==> config.mk <==
export PLATFORM = asap7
export DESIGN_NAME = coin_acceptor
export DESIGN_NICKNAME = d
export VERILOG_FILES = /design/src/rtl/vend_pkg.sv /design/src/rtl/bit_sync.sv /design/src/rtl/coin_acceptor.sv
export SDC_FILE = /design/constraint.sdc
export NUM_CORES = 1
export LEC_CHECK = 0
export ABC_AREA = 0
export ABC_CLOCK_PERIOD_IN_PS = 169
export BUFFER_PORTS_ARGS = -buffer_cell BUFx4_ASAP7_75t_R
export CORE_AREA = 0.8 0.8 7.9 8.1
export CORNER = BC
export CTS_CLUSTER_SIZE = 25
export DETAILED_ROUTE_END_ITERATION = 16
export DIE_AREA = 0 0 8.7 8.9
export SLEW_MARGIN = 0
export SYNTH_ARGS = -nofsm -noshare
export SYNTH_HDL_FRONTEND = slang
export SYNTH_SLANG_ARGS = --single-unit
==> constraint.sdc <==
# times in ps, capacitances in fF
create_clock -name clk -period 169 [get_ports clk]
set_input_delay 8.45 -clock clk [delete_from_list [all_inputs] [get_ports clk]]
set_output_delay 8.45 -clock clk [all_outputs]
set_load 0.5 [all_outputs]
==> src/rtl/vend_pkg.sv <==
// Shared vending-machine definitions: accepter states, coin classes,
// default coin-width constants and the coin classification function.
package vend_pkg;

  typedef enum logic [2:0] {
    DISARM,
    IDLE,
    MEASURE,
    LOCKOUT,
    WAIT_LOW
  } acc_state_t;

  typedef enum logic [1:0] {
    NONE,
    C5,
    C10,
    REJ
  } coin_class_t;

  localparam int SYNC_STAGES_DEF = 2;
  localparam int GLITCH_MAX_DEF  = 2;
  localparam int MIN_5_DEF       = 4;
  localparam int MAX_5_DEF       = 6;
  localparam int MIN_10_DEF      = 9;
  localparam int MAX_10_DEF      = 12;
  localparam int LOCKOUT_CYC_DEF = 8;

  // Glitches are dropped before accept_en is considered, so noise never
  // kicks the return flap even while the machine is not accepting coins.
  function automatic coin_class_t classify_coin(
    input int   width,
    input logic accept,
    input int   glitch_max,
    input int   min_5,
    input int   max_5,
    input int   min_10,
    input int   max_10
  );
    coin_class_t cls;
    if (width <= glitch_max)
      cls = NONE;
    else if (!accept)
      cls = REJ;
    else if ((width >= min_5) && (width <= max_5))
      cls = C5;
    else if ((width >= min_10) && (width <= max_10))
      cls = C10;
    else
      cls = REJ;
    return cls;
  endfunction

endpackage

==> src/rtl/bit_sync.sv <==
// Multi-flop synchronizer for a single asynchronous input bit.
module bit_sync #(
  parameter int STAGES = 2
) (
  input  logic clk,
  input  logic rst_n,
  input  logic d,
  output logic q
);

  logic [STAGES-1:0] chain;

  // Shift the raw bit through the flop chain; reset clears every stage.
  always_ff @(posedge clk or negedge rst_n) begin
    if (!rst_n) begin
      chain <= '0;
    end else begin
      chain[0] <= d;
      for (int i = 1; i < STAGES; i++) begin
        chain[i] <= chain[i-1];
      end
    end
  end

  assign q = chain[STAGES-1];

endmodule

==> src/rtl/coin_acceptor.sv <==
// Coin-slot front end: synchronizes the optical sensor, measures each
// high pulse, classifies it as 5 / 10 rupee / reject and enforces a
// lockout so a single coin is never counted twice.
module coin_acceptor
  import vend_pkg::*;
#(
  parameter int SYNC_STAGES = SYNC_STAGES_DEF,
  parameter int GLITCH_MAX  = GLITCH_MAX_DEF,
  parameter int MIN_5       = MIN_5_DEF,
  parameter int MAX_5       = MAX_5_DEF,
  parameter int MIN_10      = MIN_10_DEF,
  parameter int MAX_10      = MAX_10_DEF,
  parameter int LOCKOUT_CYC = LOCKOUT_CYC_DEF
) (
  input  logic clk,
  input  logic rst_n,
  input  logic coin_sense,
  input  logic accept_en,
  output logic five_rup,
  output logic ten_rup,
  output logic coin_reject,
  output logic busy
);

  localparam int CW = $clog2(MAX_10 + 2);
  localparam int LW = (LOCKOUT_CYC < 1) ? 1 : $clog2(LOCKOUT_CYC + 1);
  localparam int AW = $clog2(SYNC_STAGES + 1);

  localparam logic [CW-1:0] CNT_SAT  = CW'(MAX_10 + 1);
  localparam logic [LW-1:0] LOCK_VAL = LW'(LOCKOUT_CYC);
  localparam logic [AW-1:0] ARM_VAL  = AW'(SYNC_STAGES);

  logic            sense_s;
  acc_state_t      state;
  logic [CW-1:0]   cnt;
  logic [LW-1:0]   lock_cnt;
  logic [AW-1:0]   arm_cnt;
  logic            arm_done;
  coin_class_t     cls;

  bit_sync #(
    .STAGES(SYNC_STAGES)
  ) u_sense_sync (
    .clk  (clk),
    .rst_n(rst_n),
    .d    (coin_sense),
    .q    (sense_s)
  );

  // The synchronizer comes out of reset full of zeros; DISARM must not
  // trust sense_s until the chain has refilled, otherwise the tail of a
  // coin present at reset would look like a fresh rising edge.
  assign arm_done = (arm_cnt == ARM_VAL);

  // Classification of the measured width in the cycle the beam clears.
  always_comb begin
    cls = classify_coin(32'(cnt), accept_en, GLITCH_MAX, MIN_5, MAX_5, MIN_10, MAX_10);
  end

  // Main accepter FSM with registered coin pulses and busy flag.
  always_ff @(posedge clk or negedge rst_n) begin
    if (!rst_n) begin
      state       <= DISARM;
      cnt         <= '0;
      lock_cnt    <= '0;
      arm_cnt     <= '0;
      five_rup    <= 1'b0;
      ten_rup     <= 1'b0;
      coin_reject <= 1'b0;
      busy        <= 1'b0;
    end else begin
      five_rup    <= 1'b0;
      ten_rup     <= 1'b0;
      coin_reject <= 1'b0;

      if (!arm_done) begin
        arm_cnt <= arm_cnt + 1'b1;
      end

      case (state)
        DISARM: begin
          if (arm_done && !sense_s) begin
            state <= IDLE;
            busy  <= 1'b0;
          end else begin
            busy  <= sense_s;
          end
        end

        IDLE: begin
          if (sense_s) begin
            cnt   <= CW'(1);
            state <= MEASURE;
            busy  <= 1'b1;
          end
        end

        MEASURE: begin
          if (sense_s) begin
            if (cnt != CNT_SAT) begin
              cnt <= cnt + 1'b1;
            end
          end else if (cls == NONE) begin
            state <= IDLE;
            busy  <= 1'b0;
          end else begin
            five_rup    <= (cls == C5);
            ten_rup     <= (cls == C10);
            coin_reject <= (cls == REJ);
            lock_cnt    <= LOCK_VAL;
            state       <= LOCKOUT;
          end
        end

        LOCKOUT: begin
          if (lock_cnt == '0) begin
            if (sense_s) begin
              state <= WAIT_LOW;
            end else begin
              state <= IDLE;
              busy  <= 1'b0;
            end
          end else begin
            lock_cnt <= lock_cnt - 1'b1;
          end
        end

        WAIT_LOW: begin
          if (!sense_s) begin
            state <= IDLE;
            busy  <= 1'b0;
          end
        end

        default: begin
          state <= DISARM;
          busy  <= 1'b1;
        end
      endcase
    end
  end

endmodule

# Word-level counts from Yosys, hierarchy flattened

Cells that the tools add are included.

Multiplexer cells: 36
Reductions and logical operators: 13
$lt $le $gt $ge: 5
Equality and inequality tests: 19
Add/subtract/negate cells: 3

Operators with widths:

| cell                | number |
|---|---|
| $mux 4              | 6 |
| $mux 3              | 6 |
| $mux 1              | 16 |
| $ne 2x2->1 const B  | 8 |
| $pmux 4 s2          | 2 |
| $pmux 3 s5          | 1 |
| $reduce_and 4->1    | 3 |
| $mux 2              | 4 |
| $eq 2x2->1 const B  | 3 |
| $eq 3x2->1 const B  | 2 |
| $pmux 1 s5          | 1 |
| $reduce_and 5->1    | 1 |
| $add 4x1->4 const B | 1 |
| $ge 4x3->1 const B  | 1 |
| $ge 4x4->1 const B  | 1 |
| $le 4x2->1 const B  | 1 |
| $le 4x3->1 const B  | 1 |
| $le 4x4->1 const B  | 1 |
| $logic_not 4->1     | 1 |
| $ne 2x1->1 const B  | 2 |
| $ne 4x4->1 const B  | 1 |
| $reduce_bool 2->1   | 2 |
| $sub 4x1->4 const B | 1 |
| $eq 3x1->1 const B  | 1 |
| other kinds (7)     | 9 |

Register bits: 19
Logic and storage cells: 85
Output and inout port bits: 4

# Depth between registers and ports, before layout

Gate-level depths: netlist of run 1.

Depth after elaboration: 10
Mapped depth: 7

# Cells and area by module

From an unflattened synthesis of run 1, not the netlist that was laid out.

Cells, all modules: 117
Area, all modules: 16.096 um^2

By module, submodules not included:

| module        | area an instance (um^2) | instances | sequential area each (um^2) | cells each |
|---|---|---|---|---|
| coin_acceptor | 15.149                  | 1         | 6.444                       | 112 |
| bit_sync      | 0.948                   | 1         | 0.758                       | 5 |

# Worst setup path after synthesis of run 1

No wires, ideal clock.

Kind: flip-flop to flip-flop
From: register cnt[3]
To: register busy
Data required time: 163.0 ps
Arrival time: 164.5 ps
Clock period less this slack: 170.5 ps
Stages on the path, launching flop included: 6
Slack: -1.5 ps
Path buffers: 0
Setup time: 6.0 ps
Cell sequence: DFFASRHQNx1 > OA211x2 > AND3x1 > OR3x1 > AND3x1 > OR4x1

Cells in the longest elaborated chain, start to end: 9
Elaborated cells on any way between the ends: 14
Those cells by class: 5 x order compare; 1 x eq/ne; 4 x mux; 4 x reduce/logical

Ends and longest elaborated chain:

| item                                            | line                 | text |
|---|---|---|
| start: declaration                              | coin_acceptor.sv:35  | `logic [CW-1:0] cnt;` |
| start signal: assignment                        | coin_acceptor.sv:101 | `cnt <= cnt + 1'b1;` |
| $ge 4x4->1 / $le 4x4->1 (equally long branches) | vend_pkg.sv:46       | `else if ((width >= min_10) && (width <= max_10))` |
| $logic_and 1x1->1                               | vend_pkg.sv:46       |  |
| $mux 1                                          | vend_pkg.sv:46       |  |
| $mux 2                                          | vend_pkg.sv:44       | `else if ((width >= min_5) && (width <= max_5))` |
| $mux 2                                          | vend_pkg.sv:42       | `else if (!accept)` |
| $mux 2 (*)                                      | vend_pkg.sv:40       | `if (width <= glitch_max)` |
| $logic_not 2->1 (*)                             | coin_acceptor.sv:103 | `end else if (cls == NONE) begin` |
| $ne 2x2->1 (no line) (*)                        | --                   |  |
| $reduce_and 4->1 (no line) (*)                  | --                   |  |
| end signal: assignment                          | coin_acceptor.sv:86  | `busy <= sense_s;` |
| end: declaration                                | coin_acceptor.sv:22  | `output logic busy` |

Every way passes the cells marked *; elsewhere a longest branch is shown, timed or not.
A chain may end at the register's enable or synchronous reset.

# Worst setup path in the final report of run 1

From: register cnt[1]
To: register busy

The elaborated chain is that of the path after synthesis.

==> out/qor.txt, run 1 <==
status - complete, no violations
worst r2r dst - busy
register area share after synthesis - 0.421
Synth area leaders - DFFASRHQNx1 42%, AND4x1 4.8%, AND2x2 4.6%
Placed Area - 21.1 um2
synthesized netlist cell count - 126
RR Startpoint - cnt[1]
Final min period - 167 ps
Final ANT Viol Nets - 0
RSZ-0062 raised after global routing - true
worst setup path startpoint - cnt[1]
fill count - 251
Worst Path Max Fanout - 6
Seq pwr share - 0.288
area leader, netlist - DFFASRHQNx1
max-slew violations - 0
area grow syn2layout - 29.0%
DR pass1 iterations - 2
ratio of cells with drive above 1 in the final layout - 0.341
DR top layer - M5
Hold Path Class - primary input to asynchronous set/reset pin
#FFs+latches synth - 19
crit share post-route - 0.987
CP bufs+invs - 0
number of distinct library cells after synthesis - 29
vias in the first global route - 1108
# setup viols final - 0
leakage - 0.0111 uW
Clock Power Share - 0.099
Placer Congestion - 0.521
Worst-Margin Slew - 61.4 ps
Slew headroom - 0.808
starting density of the core - 0.332
CP endpoint kind - register
CP dominant cell by count - AND3x1
VDD IR max - 5.73 mV
via-per-instance ratio - 5.42
number of max-cap violations - 0
gr ovfl total - 0
routed wl M3 - 151 um
setup_tns - 0 ps
combinational share of power - 0.613
most frequent cells after synthesis - 19 x DFFASRHQNx1, 18 x INVx1, 9 x AND2x2
die area - 77.4 um2
WL M4 - 16 um
Net Sw Frac - 0.415
largest net degree at the start of global routing - 20
WL final - 287 um
async set-reset flop share out of synthesis - 1.00
CP top delay family - simple AND/OR/NAND/NOR gates
Vias - 1230
M2 wire length - 113 um
Die Ht - 8.90 um
Root Buffer Master - BUFx2
Crit Path Class - register to register
core area - 51.6 um2
All-Layer GR Usage - 0.0488
R2R Setup Slk - 2 ps
Hold Vio Cnt, Final - 0
most frequent cell after synthesis - DFFASRHQNx1
Num CTS Buffers - 3
Synth Area per Inst - 0.136 um2
first-pass GRT wire length - 486 um
PortBufs - 7
insertion delay to the later sink of the worst-skew pair - 34 ps
worst path cell trace - OA211x2 -> AND3x1 -> OR3x1 -> AND3x1 -> OR4x1
Synth top area share - 0.421
# DRC - 0
initial DRC count - 38
Post-Syn Area - 17.1 um2
HPWL after DPL - 224 um
Ports - 8
diodes inserted - 0
Setup crit start kind - register
Syn. warnings - 1
Req. time, crit path - 201 ps
CP arrival - 199 ps
Reg2Reg Depth - 5
Critical Path Slowest Stage Cell - DFFASRHQNx1
Fmax - 5.99 GHz
clk slew on worst S/H paths - 24 ps
PwrDens - 38700 mW/mm2
WL/cell - 1.26 um
Psw - 354 uW
clock sink total - 19
crit-path max cell delay - 56 ps
CTS tree - built
clock skew - 2.65 ps
row count - 27
H-tree levels - 1
top_reg_cell synth - DFFASRHQNx1
layout net count - 178
internal power - 499 uW
fin area - 22.1 um2
Die Width - 8.70 um
clk buf depth - 2
-- worst min-delay path, cell delays in order --
cell and delay (ps):
BUFx2 10, BUFx4 16, BUFx2 32
-- kinds of logic after synthesis --
logic type                share of synthesized area
DFF                                           0.421
buffers and inverters                        0.0844
and+or+nand+nor                               0.278
AOI/OAI and AO/OA                             0.195
xor gates and xnor gates                     0.0188
other                                       0.00256
-- repair_timing --
item | in CTS | in global routing
resized for setup | 0 | 3
setup endpoints to repair | 0 | 5
hold buffers | 7 | 0
hold endpoints to repair | 21 | 0
setup buffers | 0 | 1
-- worst max path at each step --
stage | end | slack (ps) | cells after the start
after floorplan | busy | 1 | 5
after global placement | busy | 5 | 5
after detailed placement | busy | 4 | 5
after CTS | busy | 0.3 | 5
after global routing | busy | -2 | 5
final | busy | 2 | 5
-- area by class of cell --
| class | instances | area (um2) | share of cell area |
|---|---|---|---|
| Tap cell | 54 | 1.57 | 0.0714 |
| Clock buffer | 4 | 0.292 | 0.0132 |
| Tie cell | 19 | 0.831 | 0.0377 |
| Inverter | 18 | 0.816 | 0.0370 |
| Multi-Input combinational cell | 81 | 8.43 | 0.382 |
| Timing Repair Buffer | 32 | 2.92 | 0.132 |
| Sequential cell | 19 | 7.20 | 0.327 |
-- cell usage in the layout (no fill, tap or decap) --
master,instances
INVx1,16
DFFASRHQNx1,19
BUFx4,7
AO221x1,3
OR3x1,7
AND3x1,5
OR4x1,3
AOI221x1,1
NAND2x1,6
NOR3x1,2
OA21x2,4
AOI21x1,3
XOR2x2,1
OR2x2,2
NOR2x1,7
TIEHIx1,19
AO21x1,7
AND4x1,7
AOI22x1,1
BUFx6f,2
OAI21x1,4
NAND3x1,1
AO32x1,2
AND2x2,9
XNOR2x2,1
AO22x1,1
OA211x2,3
BUFx2,11
INVx2,2
BUFx3,16
AND4x2,1
-- layer usage --
layer	track usage	vias to the layer above
M4	0.0106	7
M5	0.0169	0
M1	-	509
M6	0	0
M3	0.103	44
M7	0	-
M2	0.105	670
-- power groups by stage --
stage / Sequential, uW / Clock [uW] / Combinational [uW]
after global placement: 248 / 0 / 509
final: 246 / 84.5 / 523
after detailed placement: 249 / 0 / 514
after CTS: 244 / 86.6 / 520
after global routing: 250 / 90.6 / 548
after floorplan: 246 / 0 / 408
-- registers in the layout, indices dropped and copies added (netlist names) --
register,count
state,3
busy,1
ten_rup,1
coin_reject,1
five_rup,1
cnt,4
lock_cnt,4
arm_cnt,2
u_sense_sync.chain,2
-- per-stage QoR --
step	total power (uW)	setup slack, ps	util	hold WS, ps	cells
5_1_grt	888	-1.64	0.428	6.00	227
6_report	854	2.15	0.428	5.31	227
4_1_cts	851	0.306	0.425	6.80	226
3_3_place_gp	757	4.82	0.410	14.8	215
3_5_place_dp	763	3.94	0.410	14.7	215
2_1_floorplan	653	1.04	-	-8.45	144
Note: power is estimated with default switching activity, not from simulation.
==> run 2, diff against run 1 <==
- CORE_AREA: 0.8 0.8 7.9 8.1 -> 0.8 0.8 7.7 7.9
- DIE_AREA: 0 0 8.7 8.9 -> 0 0 8.5 8.7
- SYNTH_HIERARCHICAL: unset -> 1
- SYNTH_MINIMUM_KEEP_SIZE: unset -> 0
==> out/qor.txt, run 2 <==
Die Width - 8.50 um
Largest regs - cnt x4, lock_cnt x4, state x3
most frequent cells after synthesis - 19 x DFFASRHQNx1, 14 x INVx1, 10 x NOR2x1
Slew headroom - 0.810
most frequent cells in the layout - 19 x DFFASRHQNx1, 19 x TIEHIx1, 15 x BUFx3, 14 x INVx1
All-Layer GR Usage - 0.0494
Syn. warnings - 33
CP endpoint kind - register
Seq pwr share - 0.282
initial DRC count - 27
Hold Vio Cnt, Final - 0
register area share after synthesis - 0.447
Worst-Margin Slew - 60.9 ps
Net Sw Frac - 0.397
# DRC - 0
Ports - 8
core area - 48.1 um2
#FFs+latches synth - 19
Synth area leaders - DFFASRHQNx1 45%, NOR2x1 5.4%, AND2x2 4.3%
internal power - 507 uW
area leader, netlist - DFFASRHQNx1
clock sink total - 19
Post-Syn Area - 16.1 um2
Num CTS Buffers - 3
CP arrival - 196 ps
PortBufs - 7
RSZ-0062 raised after global routing - false
crit-path max cell delay - 48 ps
diodes inserted - 0
clock skew - 2.43 ps
placed insts - 201
most frequent cell after synthesis - DFFASRHQNx1
status - complete, no violations
number of distinct library cells after synthesis - 28
HPWL after DPL - 199 um
Clock Power Share - 0.100
max-slew violations - 0
gr ovfl total - 0
VDD IR max - 5.45 mV
setup_tns - 0 ps
R2R Setup Slk - 5 ps
routed wl M3 - 128 um
crit share post-route - 0.973
leakage - 0.0107 uW
Hold Path Class - primary input to asynchronous set/reset pin
WL M4 - 18 um
starting density of the core - 0.334
clk slew on worst S/H paths - 24 ps
Crit Path Class - register to register
insertion delay to the later sink of the worst-skew pair - 34 ps
synthesized netlist cell count - 117
Req. time, crit path - 201 ps
number of max-cap violations - 0
die area - 74.0 um2
M2 wire length - 108 um
combinational share of power - 0.618
ratio of cells with drive above 1 in the final layout - 0.383
Final ANT Viol Nets - 0
DR pass1 iterations - 2
H-tree levels - 1
Vias - 1159
fill count - 264
Final min period - 164 ps
PwrDens - 40100 mW/mm2
Critical Path Slowest Stage Cell - DFFASRHQNx1
area of the multi-input gates - 7.64 um2
Psw - 334 uW
WL final - 261 um
area grow syn2layout - 30.4%
Synth top area share - 0.447
row count - 26
CTS tree - built
Placer Congestion - 0.511
worst path cell trace - BUFx6f -> NOR2x2 -> AOI22x1 -> OA211x2 -> OR5x1 -> OA21x2
top_reg_cell synth - DFFASRHQNx1
vias in the first global route - 1122
final non-filler cell total - 214
largest net degree at the start of global routing - 20
Synth Area per Inst - 0.138 um2
layout net count - 167
Die Ht - 8.70 um
clk buf depth - 2
Root Buffer Master - BUFx2
async set-reset flop share out of synthesis - 1.00
Worst Path Max Fanout - 6
via-per-instance ratio - 5.42
# setup viols final - 0
first-pass GRT wire length - 465 um
sequential cell area - 7.20 um2
Fmax - 6.08 GHz
WL/cell - 1.22 um
Setup crit start kind - register
run 2: power by group through the flow:
stage / registers, uW / logic (uW) / clock network [uW]
floorplan: 251 / 377 / 0
global placement: 248 / 471 / 0
detailed placement: 249 / 477 / 0
CTS: 244 / 482 / 87.2
global route: 240 / 545 / 92.9
finish: 237 / 520 / 84.2
run 2: worst paths after layout:
path / start / endpoint / cells after the start
max in group asynchronous: rst_n / coin_reject / 3
hold reg to reg: u_sense_sync/chain[0] / u_sense_sync/chain[1] / 1
hold / removal: rst_n / state[2] / 3
setup / recovery: state[1] / busy / 6
min in group clk: accept_en / five_rup / 4
setup reg to reg: state[1] / busy / 6
run 2: cell type report:
class                   count  share of cell area
clock buffers               4              0.0139
inverters                  16              0.0361
multi-input cells          74               0.364
flip-flops and latches     19               0.343
well taps                  52              0.0722
tie cells                  19              0.0396
repair buffers             30               0.131
run 2: cells by family (layout without fill, tap and decap cells):
logic type      after synthesis  in the layout  share of synthesized area
other cells                   2             19                    0.00543
buf+inv                      22             50                     0.0806
compound gates               29             29                      0.199
xor+xnor                      1              1                    0.00996
simple gates                 44             44                      0.257
flops                        19             19                      0.447
run 2: what timing repair did:
action / in CTS / in global routing
setup endpoints to repair: 1 / 6
gates resized for setup: 2 / 1
setup buffers: 0 / 3
endpoints found under the hold margin: 22 / 0
pin swaps: 0 / 0
gates cloned: 0 / 0
hold buffers: 6 / 0
run 2: stage by stage:
stage	cell area, um2	hold slack (ps)	utilization	setup WS [ps]	total power (uW)
after floorplan	16.8	-8.45	-	-5.92	628
after global placement	19.8	14.8	0.412	4.73	719
after detailed placement	19.8	14.7	0.412	2.59	725
after CTS	20.6	5.99	0.427	0.818	814
after global routing	21.0	5.30	0.436	0.627	878
final	21.0	6.39	0.436	4.64	841
run 2: metal layers:
metal / vias to the layer above / global-route usage / part of all wire
M1: 467 / - / -
M2: 639 / 0.115 / 0.41
M3: 47 / 0.0955 / 0.49
M4: 6 / 0.0117 / 0.069
M5: 0 / 0.0191 / 0.019
M6: 0 / 0 / 0
M7: - / 0 / 0
run 2: critical path, delay by kind of cell (launching register included):
family,cells,cell delay (ps)
compound gates,3,53
flops,1,48
buf+inv,1,19
simple gates,2,41
==> run 3, diff against run 2 <==
==> constraint.sdc (replaced) <==
# times in ps, capacitances in fF
create_clock -name clk -period 169 [get_ports clk]
set_input_delay 25.35 -clock clk [delete_from_list [all_inputs] [get_ports clk]]
set_output_delay 25.35 -clock clk [all_outputs]
set_load 0.5 [all_outputs]
==> out/qor.txt, run 3 (synthesis results as in run 2) <==
clk buf depth - 2
initial DRC count - 29
All-Layer GR Usage - 0.0490
via-per-instance ratio - 5.48
VDD IR max - 5.45 mV
clock skew - 2.37 ps
PwrDens - 40500 mW/mm2
WL final - 261 um
Root Buffer Master - BUFx2
final non-filler cell total - 210
Worst-Margin Slew - 38.1 ps
Final ANT Viol Nets - 0
Num CTS Buffers - 3
clk slew on worst S/H paths - 24 ps
CP arrival - 196 ps
row count - 26
diodes inserted - 0
gr ovfl total - 0
insertion delay to the later sink of the worst-skew pair - 33 ps
PortBufs - 7
DR pass1 iterations - 2
Min Hold Slack - 4.46 ps
# DRC - 0
worst slack, placed - 2.59 ps
Hold Vio Cnt, Final - 0
max-slew violations - 0
starting density of the core - 0.334
core area - 48.1 um2
final core utilization - 0.430
H-tree levels - 1
die area - 74.0 um2
Die Width - 8.50 um
Placer Congestion - 0.511
worst setup margin - 4.39 ps
largest net degree at the start of global routing - 20
leakage - 0.0105 uW
most frequent cells in the layout - 19 x DFFASRHQNx1, 19 x TIEHIx1, 15 x BUFx3, 14 x INVx1, 10 x NOR2x1
number of max-cap violations - 0
Fmax - 6.07 GHz
Setup crit start kind - register
fill count - 265
first-pass GRT wire length - 460 um
placed insts - 201
Crit Path Class - register to register
area grow syn2layout - 28.6%
clock sink total - 19
RSZ-0062 raised after global routing - false
HPWL after DPL - 199 um
Largest regs - cnt x4, lock_cnt x4, state x3
Final min period - 165 ps
setup_tns - 0 ps
vias in the first global route - 1104
CP endpoint kind - register
Vias - 1151
Die Ht - 8.70 um
layout net count - 163
Slew headroom - 0.881
Ports - 8
Req. time, crit path - 200 ps
# setup viols final - 0
WL/cell - 1.24 um
status - complete, no violations
Worst Path Max Fanout - 6
CTS tree - built
crit share post-route - 0.974
Hold Path Class - primary input to asynchronous set/reset pin
ratio of cells with drive above 1 in the final layout - 0.367
-- run 3: changes by cell type in the layout (fill, tap and decap cells not counted), sizes merged --
cell and change:
BUF -4
-- run 3: cell type report --
type,instances,area (um2),share of cell area
tie,19,0.831,0.0401
timing repair buffer,26,2.46,0.119
multi-input combinational,74,7.64,0.369
tap,52,1.52,0.0732
clock buffer,4,0.292,0.0141
inverter,16,0.758,0.0366
sequential,19,7.20,0.348
-- run 3: path summary, 6_finish.rpt --
kind	cells after the start	endpoint	slack [ps]	startpoint
max	6	busy	4	state[1]
min	2	arm_cnt[0]	4	rst_n
max reg2reg	6	busy	4	state[1]
min reg2reg	1	u_sense_sync/chain[1]	35	u_sense_sync/chain[0]
max in group asynchronous	2	coin_reject	152	rst_n
min in group clk	2	u_sense_sync/chain[0]	5	coin_sense
-- run 3: metrics by stage --
| step | cell area [um2] | total power (uW) |
|---|---|---|
| 6_report | 20.7 | 839 |
| 5_1_grt | 20.7 | 876 |
| 4_1_cts | 20.3 | 812 |
| 3_5_place_dp | 19.8 | 725 |
| 3_3_place_gp | 19.8 | 719 |
| 2_1_floorplan | 16.8 | 628 |
-- run 3: layer usage --
layer | part of all wire | routed length, um | track usage
M2 | 0.42 | 110 | 0.113
M3 | 0.49 | 128 | 0.0943
M4 | 0.061 | 16 | 0.0117
M5 | 0.023 | 6 | 0.0202
M6 | 0 | 0 | 0
M7 | 0 | 0 | 0
-- run 3: what timing repair did --
item                                    CTS  global route
resized for setup                         2             1
endpoints found under the setup margin    1             6
hold endpoints to repair                 20             0
setup buffers                             0             3
hold buffers                              2             0
-- run 3: worst max-delay path, stage by stage, from the launching register on --
cell,delay (ps)
DFFASRHQNx1,48
BUFx6f,19
NOR2x2,11
AOI22x1,10
OA211x2,30
OR5x1,31
OA21x2,13
-- run 3: power by group --
part           internal (uW)  total, uW  switching (uW)
sequential               205        237            32.3
combinational            269        518             249
clock                   31.7       83.8            52.1
total                    506        839             333
